**config.mk**
```make
export PLATFORM = asap7
export DESIGN_NAME = hnf_data_buf_ctl
export DESIGN_NICKNAME = d
export VERILOG_FILES = /design/src/rtl/hnf_data_buf_ctl_pkg.sv /design/src/rtl/hnf_dbuf_wq.sv /design/src/rtl/hnf_data_buf_ctl.sv
export SDC_FILE = /design/constraint.sdc
export NUM_CORES = 2
export LEC_CHECK = 0
export BUFFER_PORTS_ARGS = -buffer_cell BUFx2_ASAP7_75t_R
export CORE_AREA = 1 1 53.5 53.7
export CORNER = BC
export CTS_CLUSTER_SIZE = 14
export DETAILED_ROUTE_END_ITERATION = 10
export DIE_AREA = 0 0 54.5 54.7
export GPL_TIMING_DRIVEN = 0
export PLACE_DENSITY = 0.72
export SLEW_MARGIN = 20
export SYNTH_ARGS = -nofsm -noshare
export SYNTH_HDL_FRONTEND = slang
export SYNTH_SLANG_ARGS = --single-unit
```
**constraint.sdc**
```tcl
# times in ps, capacitances in fF
create_clock -name clk -period 490 [get_ports clk]
set_input_delay 98 -clock clk [delete_from_list [all_inputs] [get_ports clk]]
set_output_delay 98 -clock clk [all_outputs]
set_load 1 [all_outputs]
```
**src/rtl/hnf_data_buf_ctl_pkg.sv**
```systemverilog
// hnf_data_buf_ctl_pkg: op encodings and width helper shared by the HNF data-buffer controller
package hnf_data_buf_ctl_pkg;
  typedef enum logic [1:0] {
    OP_IDLE  = 2'd0,
    OP_READ  = 2'd1,
    OP_WRITE = 2'd2
  } op_e;
  function automatic int width_of(input int n);
    return n > 1 ? $clog2(n) : 1;
  endfunction
endpackage

```
**src/rtl/hnf_dbuf_wq.sv**
```systemverilog
// hnf_dbuf_wq: write-queue FIFO of {idx,lane,data} entries with a per-entry index match vector
// Ports: push/push_* enqueue (ignored when full), pop dequeues head (ignored when empty),
// head_* current oldest entry, full/empty from registered count, match[i]=entry i valid and idx==cmp_idx.
module hnf_dbuf_wq #(
  parameter int ADDR_W = 10,
  parameter int DATA_W = 256,
  parameter int LANE_W = 1,
  parameter int DEPTH  = 4
) (
  input  logic              clk,
  input  logic              rst_n,
  input  logic              push,
  input  logic [ADDR_W-1:0] push_idx,
  input  logic [LANE_W-1:0] push_lane,
  input  logic [DATA_W-1:0] push_data,
  input  logic              pop,
  output logic [ADDR_W-1:0] head_idx,
  output logic [LANE_W-1:0] head_lane,
  output logic [DATA_W-1:0] head_data,
  output logic              full,
  output logic              empty,
  input  logic [ADDR_W-1:0] cmp_idx,
  output logic [DEPTH-1:0]  match
);
  localparam int PTR_W = $clog2(DEPTH);
  logic [ADDR_W-1:0] ent_idx_q [DEPTH];
  logic [LANE_W-1:0] ent_lane_q [DEPTH];
  logic [DATA_W-1:0] ent_data_q [DEPTH];
  logic [PTR_W-1:0] wr_ptr_q, wr_ptr_d, rd_ptr_q, rd_ptr_d;
  logic [PTR_W:0] cnt_q, cnt_d;
  logic do_push, do_pop;
  assign full = cnt_q == (PTR_W+1)'(DEPTH);
  assign empty = cnt_q == '0;
  assign do_push = push & ~full;
  assign do_pop = pop & ~empty;
  assign head_idx = ent_idx_q[rd_ptr_q];
  assign head_lane = ent_lane_q[rd_ptr_q];
  assign head_data = ent_data_q[rd_ptr_q];
  always_comb begin
    wr_ptr_d = wr_ptr_q + PTR_W'(do_push);
    rd_ptr_d = rd_ptr_q + PTR_W'(do_pop);
    cnt_d = cnt_q + (PTR_W+1)'(do_push) - (PTR_W+1)'(do_pop);
  end
  always_ff @(posedge clk or negedge rst_n) begin
    if (!rst_n) begin
      wr_ptr_q <= '0;
      rd_ptr_q <= '0;
      cnt_q <= '0;
    end else begin
      wr_ptr_q <= wr_ptr_d;
      rd_ptr_q <= rd_ptr_d;
      cnt_q <= cnt_d;
    end
  end
  always_ff @(posedge clk) begin
    if (do_push) begin
      ent_idx_q[wr_ptr_q] <= push_idx;
      ent_lane_q[wr_ptr_q] <= push_lane;
      ent_data_q[wr_ptr_q] <= push_data;
    end
  end
  // An entry is live when its distance past the read pointer is below the count.
  for (genvar i = 0; i < DEPTH; i++) begin : g_m
    logic [PTR_W-1:0] rel;
    assign rel = PTR_W'(i) - rd_ptr_q;
    assign match[i] = ({1'b0, rel} < cnt_q) && (ent_idx_q[i] == cmp_idx);
  end
endmodule

```
**src/rtl/hnf_data_buf_ctl.sv**
```systemverilog
// hnf_data_buf_ctl: front-end controller for the HNF masked single-port data-buffer SRAM
// Ports: wr_* beat write requests (queued), rd_* full-line reads (granted directly), rsp_* tagged read data,
// ram_* registered SRAM drive, ram_rdata SRAM output, wq_empty drain indicator.
// Option: define HNF_DBUF_RAW_HAZARD_EN to hold reads that hit a queued or in-flight write to the same index.
module hnf_data_buf_ctl
  import hnf_data_buf_ctl_pkg::*;
#(
  parameter int ADDR_W     = 10,
  parameter int DATA_W     = 256,
  parameter int LANES      = 2,
  parameter int WQ_DEPTH   = 4,
  parameter int RD_LAT     = 1,
  parameter int STARVE_MAX = 3,
  localparam int LANE_W    = width_of(LANES)
) (
  input  logic                    clk,
  input  logic                    rst_n,
  input  logic                    wr_valid,
  output logic                    wr_ready,
  input  logic [ADDR_W-1:0]       wr_idx,
  input  logic [LANE_W-1:0]       wr_lane,
  input  logic [DATA_W-1:0]       wr_data,
  input  logic                    rd_valid,
  output logic                    rd_ready,
  input  logic [ADDR_W-1:0]       rd_idx,
  output logic                    rsp_valid,
  output logic [ADDR_W-1:0]       rsp_idx,
  output logic [DATA_W*LANES-1:0] rsp_data,
  output logic                    ram_we,
  output logic [ADDR_W-1:0]       ram_addr,
  output logic [LANES-1:0]        ram_wmask,
  output logic [DATA_W-1:0]       ram_wdata,
  input  logic [DATA_W*LANES-1:0] ram_rdata,
  output logic                    wq_empty
);
  localparam int SW = width_of(STARVE_MAX + 1);
  localparam logic [SW-1:0] SMAX = SW'(STARVE_MAX);
  op_e op;
  logic wq_full, wq_empty_w, hazard, grant_rd;
  logic [ADDR_W-1:0] head_idx;
  logic [LANE_W-1:0] head_lane;
  logic [DATA_W-1:0] head_data;
  logic [WQ_DEPTH-1:0] wq_match;
  logic [SW-1:0] starve_q, starve_d;
  logic ram_we_q, ram_we_d;
  logic [ADDR_W-1:0] ram_addr_q, ram_addr_d;
  logic [LANES-1:0] ram_wmask_q, ram_wmask_d;
  logic [DATA_W-1:0] ram_wdata_q, ram_wdata_d;
  logic [RD_LAT-1:0] pv_q, pv_d;
  logic [RD_LAT-1:0][ADDR_W-1:0] pidx_q, pidx_d;
  logic rsp_valid_q, rsp_valid_d;
  logic [ADDR_W-1:0] rsp_idx_q, rsp_idx_d;
  logic [DATA_W*LANES-1:0] rsp_data_q, rsp_data_d;
  hnf_dbuf_wq #(
    .ADDR_W(ADDR_W),
    .DATA_W(DATA_W),
    .LANE_W(LANE_W),
    .DEPTH (WQ_DEPTH)
  ) u_wq (
    .clk      (clk),
    .rst_n    (rst_n),
    .push     (wr_valid),
    .push_idx (wr_idx),
    .push_lane(wr_lane),
    .push_data(wr_data),
    .pop      (op == OP_WRITE),
    .head_idx (head_idx),
    .head_lane(head_lane),
    .head_data(head_data),
    .full     (wq_full),
    .empty    (wq_empty_w),
    .cmp_idx  (rd_idx),
    .match    (wq_match)
  );
`ifdef HNF_DBUF_RAW_HAZARD_EN
  assign hazard = |wq_match | (ram_we_q & (ram_addr_q == rd_idx));
`else
  logic unused_match;
  assign unused_match = ^wq_match;
  assign hazard = 1'b0;
`endif
  // Reads win unless the starvation limit is reached with a write waiting.
  assign grant_rd = rd_valid & ~hazard & (wq_empty_w | (starve_q != SMAX));
  assign op = grant_rd ? OP_READ : wq_empty_w ? OP_IDLE : OP_WRITE;
  assign rd_ready = grant_rd;
  assign wr_ready = ~wq_full;
  assign wq_empty = wq_empty_w;
  always_comb begin
    starve_d = (op == OP_WRITE || wq_empty_w) ? '0 : (op == OP_READ && starve_q != SMAX) ? starve_q + SW'(1) : starve_q;
    ram_we_d = op == OP_WRITE;
    ram_wmask_d = op == OP_WRITE ? LANES'(1) << head_lane : '0;
    ram_addr_d = op == OP_WRITE ? head_idx : op == OP_READ ? rd_idx : ram_addr_q;
    ram_wdata_d = op == OP_WRITE ? head_data : ram_wdata_q;
    pv_d = RD_LAT'({pv_q, op == OP_READ});
    pidx_d = (RD_LAT*ADDR_W)'({pidx_q, rd_idx});
    rsp_valid_d = pv_q[RD_LAT-1];
    rsp_idx_d = pv_q[RD_LAT-1] ? pidx_q[RD_LAT-1] : rsp_idx_q;
    rsp_data_d = pv_q[RD_LAT-1] ? ram_rdata : rsp_data_q;
  end
  always_ff @(posedge clk or negedge rst_n) begin
    if (!rst_n) begin
      starve_q <= '0;
      ram_we_q <= 1'b0;
      ram_addr_q <= '0;
      ram_wmask_q <= '0;
      ram_wdata_q <= '0;
      pv_q <= '0;
      pidx_q <= '0;
      rsp_valid_q <= 1'b0;
      rsp_idx_q <= '0;
      rsp_data_q <= '0;
    end else begin
      starve_q <= starve_d;
      ram_we_q <= ram_we_d;
      ram_addr_q <= ram_addr_d;
      ram_wmask_q <= ram_wmask_d;
      ram_wdata_q <= ram_wdata_d;
      pv_q <= pv_d;
      pidx_q <= pidx_d;
      rsp_valid_q <= rsp_valid_d;
      rsp_idx_q <= rsp_idx_d;
      rsp_data_q <= rsp_data_d;
    end
  end
  assign ram_we = ram_we_q;
  assign ram_addr = ram_addr_q;
  assign ram_wmask = ram_wmask_q;
  assign ram_wdata = ram_wdata_q;
  assign rsp_valid = rsp_valid_q;
  assign rsp_idx = rsp_idx_q;
  assign rsp_data = rsp_data_q;
endmodule
```
-- Word-level counts from Yosys, hierarchy flattened
Memories as Yosys holds them, arrays and structs flattened. A register that Yosys moved wholly into a read port is not among the register bits.
Cells that the tools add are included.
- register bits: 556
- bits in latches: 0
- memory bits (writable): 1068
- memory bits (read-only): 0
- output and inout port bits: 795
- memories: 3
- memory list (name ; words ; width ; read ports ; clocked after Yosys merged registers in ; wr ports ; RTL line ; RTL):
    u_wq.ent_data_q ; 4 ; 256 ; 1 ; 1 ; 1 ; hnf_dbuf_wq.sv:28 ; logic [DATA_W-1:0] ent_data_q [DEPTH];
    u_wq.ent_idx_q ; 4 ; 10 ; 1 ; 0 ; 1 ; hnf_dbuf_wq.sv:26 ; logic [ADDR_W-1:0] ent_idx_q [DEPTH];
    u_wq.ent_lane_q ; 4 ; 1 ; 1 ; 0 ; 1 ; hnf_dbuf_wq.sv:27 ; logic [LANE_W-1:0] ent_lane_q [DEPTH];
- add/subtract/negate cells: 5
- multipliers: 0
- div/mod/pow operators: 0
- magnitude comparators: 0
- eq/ne operators: 4
- shift-type cells: 1
- mux-type cells: 9
- bitwise operators: 6
- reduce and logical (&&, ||, !) cells: 6
- operators by type and width (kind ; count):
    $mux W10 ; 2
    $mux W2 ; 5
    $add A2 B1 Y2 ; 2
    $reduce_bool A2 Y1 ; 2
    $add A3 B1 Y3 ; 1
    $and A1 B1 Y1 ; 3
    $eq A3 B3 Y1 const B ; 1
    $logic_not A3 Y1 ; 1
    $sub A3 B1 Y3 ; 1
    $add A2 B1 Y2 const B ; 1
    $eq A2 B1 Y1 const B ; 1
    $eq A2 B2 Y1 const B ; 1
    $mux W1 ; 2
    $ne A2 B2 Y1 const B ; 1
    $not A1 Y1 ; 2
    $shl A1 B1 Y2 const A ; 1
    $logic_and A1 B1 Y1 ; 1
    $logic_not A1 Y1 ; 1
    $logic_or A1 B1 Y1 ; 1
    $or A1 B1 Y1 ; 1

-- Logic depth before layout (Yosys ltp)
- word-level depth: 8
- mapped depth: 10

-- By module
Synthesis repeated with hierarchy kept, for this count alone.
- cell total of the unflattened synthesis: 9577
- area total of the unflattened synthesis: 1220.623 um^2
- modules (own cells, without submodules) (module ; instances ; cells each ; area each (um^2)):
    hnf_dbuf_wq ; 1 ; 6196 ; 722.906
    hnf_data_buf_ctl ; 1 ; 3381 ; 497.717

-- Least setup slack after synthesis
Ideal clock, no wire load.
- path kind: reg2out
- from: register u_wq.cnt_q[1]
- to: output port rd_ready
- arrival time: 140.3 ps
- required time: 392.0 ps
- slack: 251.7 ps
- stages on the path, launching flop included: 6
- path through: DFFASRHQNx1 NAND2x2 OR2x6 INVx4 OR3x1 AND2x2
- longest elaborated chain between the ends: 3
- ends and longest elaborated chain (element ; RTL line ; RTL):
    start: declaration ; hnf_dbuf_wq.sv:30 ; logic [PTR_W:0] cnt_q, cnt_d;
    start signal: assignment ; hnf_dbuf_wq.sv:52 ; cnt_q <= cnt_d;
    $logic_not A3 Y1 ; hnf_dbuf_wq.sv:33 ; assign empty = cnt_q == '0;
    $or A1 B1 Y1 ; hnf_data_buf_ctl.sv:83 ; assign grant_rd = rd_valid & ~hazard & (wq_empty_w | (starve_q != SMAX));
    $and A1 B1 Y1 ; hnf_data_buf_ctl.sv:83 ;
    end: declaration ; hnf_data_buf_ctl.sv:24 ; output logic rd_ready,
No other way between the ends.

==> run_results.csv <==
group,metric,value,unit
critical_path,crit_fanout,97,
timing,layout_min_cycle_time,441.7,ps
clock_network,clockRootBuffer,"BUFx16f",
critical_path,path_type_of_the_worst_setup_path,"primary input to asynchronous set/reset pin",
critical_path,critical_path_arrival,556,ps
detailed_routing,post_detailed_route_wirelength_per_cell,3.714,µm
placement,detailedPlacementHpwl,38470,µm
critical_path,cells_along_the_critical_path,"BUFx2 > BUFx8 > BUFx16f > BUFx16f > BUFx16f > BUFx16f",
min_path,holdCritStartpoint,"wr_data[135]",
floorplan,initial_core_util,0.4344,
synth,synth_top_cell_by_area,"DFFHQNx1",
pwr,power_density,21150,nW/µm²
flow_run,max_cap_viol_count,0,
pwr,internal-power,20690,µW
pwr,maximum_vdd_drop,8.223,mV
min_path,hp-class,"primary input to flop",
detailed_routing,drt_pass1_iterations,6,
synth,synth.top_cell.area_share,0.2610,
clock_network,cts_tree,"done",
global_routing,first_global_vias,84810,
floorplan,io_pins,1588,
floorplan,core_area,2746,µm²
critical_path,ff2ff_setup_slack,221,ps
synth,synth_cells,8967,
pwr,power_switching_share,0.3396,
detailed_routing,first_iter_violations,2411,
clock_network,numClockSinks,1880,
clock_network,cts.htree.levels,4,
critical_path,worstReg2RegStart,"u_wq.cnt_q[1]",
critical_path,critPathRequiredTime,604,ps
min_path,worst_hold_path.endpoint,"u_wq.ent_data_q[3][135]",
floorplan,core.rowCount,194,
critical_path,cpPeakStageDelay,43,ps
pwr,power_switching,10640,µW
synth,ys_ff_latch,1880,
critical_path,worst_r2r_path_depth,9,
cells_and_area,synthToLayoutAreaGrowth,24.16,%
cells_and_area,post_route_cells_drive_above_1_share,0.3612,
detailed_routing,ant_nets,0,
synth,portion_of_the_post_synthesis_area_used_by_sequential_elements,0.5190,
detailed_routing,m2_length,12340,µm
timing,timing_hold_violations_final,0,
synth,synth_top_cells_by_area,"DFFHQNx1 26%, DFFASRHQNx1 26%, AO21x1 12%",
synth,yosysWarnings,1,
timing,totalNegativeSetupSlack,0,ps
timing,timing.final.max_slew_violations,0,
placement,portBuffers,1587,
synth,post_synth_instance_area,1193,µm²
detailed_routing,routed_wirelength,47380,µm
timing,max_clock_freq,2264,MHz
global_routing,overall_overflow_remaining_after_global_route,0,
critical_path,critical_path.slowest_cell,"BUFx16f",
detailed_routing,m4WireLength,8289,µm
cells_and_area,antenna_cells,0,
detailed_routing,route.vias.total,99340,
critical_path,startpoint_kind_of_the_worst_setup_timing_path,"primary input",
synth,post_synth.cell_area_avg,0.1330,µm²
cells_and_area,ff_latch_area,619.2,µm²
timing,unrepaired_setup_endpoints_after_global_routing,"no",
pwr,seq_power_share,0.360,
critical_path,reg_to_reg_critical_path_endpoint,"ram_wdata[59]",
cells_and_area,num-nets-final,12880,
timing,final_min_period_over_clock_period,0.9013,
pwr,cellLeakagePower,0.8025,µW
placement,finalWeightedCongestion,0.8344,
timing,final.setup_skew,12.59,ps
floorplan,chipHeight,54.70,µm
cells_and_area,finish.utilization,0.5393,
global_routing,grt_first_pass_wirelength,63110,µm
run_status,result_of_the_run,"finished clean",
critical_path,end_kind,"asynchronous set/reset pin",
critical_path,cp.buffers_inverters,6,
floorplan,design.die.area,2981,µm²
clock_network,cts_post_setup_buffers_inserted,0,
clock_network,clock_path_buffers,4,
timing,timing.slew.headroom,0.1643,
timing,setup_viol_count_final,0,
detailed_routing,vias_per_cell,7.787,
pwr,logic_gate_share_of_total_power,0.424,
clock_network,clkLatencyLatePin,98,ps
timing,tightest_slew,267.4,ps
global_routing,grt_start_max_net_pins,98,
min_path,hold_depth,2,
clock_network,clk_pin_slew_worst_paths,11,ps
cells_and_area,multi_input_area,451.0,µm²
synth,synthDistinctLibCells,29,
detailed_routing,wl_m3,20840,µm
cells_and_area,final_layout_fill_cell_count,13450,
pwr,clock_power_share,0.217,
critical_path,critical-path-top-delay-family,"buffers and inverters",
global_routing,groute.usage.overall,0.1828,
floorplan,die_width,54.50,µm
clock_network,tritoncts.num_buffers,156,
critical_path,cp_common_cell,"BUFx16f",
detailed_routing,post-route-drc-count,0,
## layer usage
layer	global-route usage	vias to the layer above	part of all wire
M7	0.01445	-	0.0094
M6	0.007923	62	0.0049
M5	0.1152	78	0.11
M4	0.1025	1859	0.17
M3	0.3479	9609	0.44
M2	0.3307	53810	0.26
M1	-	33920	-
## stage by stage
step                cell area [µm²]  setup WS, ps  power [µW]  std cells  hold WS, ps
global placement               1361        -916.2       24330      11950        43.06
floorplan                      1229         251.7       21280       9778        42.48
CTS                            1481         99.76       31190      12750     0.007438
detailed placement             1365         121.0       24380      11960        43.68
finish                         1481         48.35       31330      12760        16.86
global route                   1481         85.46       32070      12760        8.764
## Yosys cell counts, drive strengths merged
library cell	number
OA211	537
DFFHQN	1068
AOI21	267
FA	1
AO32	10
OR3	270
AND2	516
AO21	1582
XOR2	2
DFFASRHQN	812
NOR2	538
OA21	279
XNOR2	5
BUF	655
TIEHI	1
OAI21	1
OR2	3
NAND2	547
AND3	270
INV	1603
## power by group through the flow
stage / sequential [µW] / combinational, µW / clock, µW
2_1_floorplan: 11300 / 10000 / 0
3_3_place_gp: 11500 / 12800 / 0
3_5_place_dp: 11400 / 13000 / 0
4_1_cts: 11300 / 13200 / 6770
5_1_grt: 11400 / 13700 / 6960
6_report: 11300 / 13300 / 6780
## state kept, by name, indices dropped and copies added (netlist names)
register / cells
u_wq.ent_data_q: 1024
rsp_valid: 1
ram_addr: 10
pidx_q: 10
rsp_idx: 10
u_wq.ent_lane_q: 4
ram_we: 1
starve_q: 2
u_wq.rd_ptr_q: 2
u_wq.cnt_q: 3
ram_wmask: 2
rsp_data: 512
pv_q: 1
u_wq.wr_ptr_q: 2
u_wq.ent_idx_q: 40
ram_wdata: 256
## repair_timing
action	in CTS	in global routing
gates resized for setup	0	0
endpoints found under the hold margin	712	0
hold buffers	548	0
## layout by cell type, fill, tap and decap left out, types with 144 or more instances in the layout
cell,n
AND2x2,516
AND3x1,270
AO21x1,1582
AOI21x1,267
BUFx2,2729
BUFx24,144
DFFASRHQNx1,812
DFFHQNx1,1068
INVx1,1599
NAND2x1,546
NOR2x1,538
OA211x2,537
OA21x2,279
OR3x1,270
TIEHIx1,812
## logic make-up (layout without fill, tap and decap cells)
kind of cell / count (synthesis) / in the layout / synth area share
DFF: 1880 / 1880 / 0.5190
adders and majority gates: 1 / 1 / 0.0001711
and+or+nand+nor: 2144 / 2144 / 0.1574
buffers and inverters: 2258 / 4652 / 0.1029
xor gates and xnor gates: 7 / 7 / 0.0009410
AOI/OAI and AO/OA: 2676 / 2676 / 0.2195
other: 1 / 812 / 0.00003666
## worst max path at each step
stage                              from             to  cells past startpoint
after floorplan           u_wq.cnt_q[1]       rd_ready                      5
after global placement            rst_n  rsp_data[414]                      1
after detailed placement          rst_n  ram_wdata[51]                      5
after CTS                 u_wq.cnt_q[1]       rd_ready                      6
after global routing              rst_n  ram_wdata[51]                      6
final                             rst_n  ram_wdata[52]                      6
## cell type report
class,instances,share of cell area
multi-input cells,4828,0.3045
well taps,584,0.01150
repair buffers,2147,0.1077
tie cells,812,0.02398
inverters,1603,0.04743
flip-flops and latches,1880,0.4181
clock inverters,7,0.001181
plain buffers,655,0.03541
clock buffers,240,0.05020
Note: power is estimated with default switching activity, not from simulation.
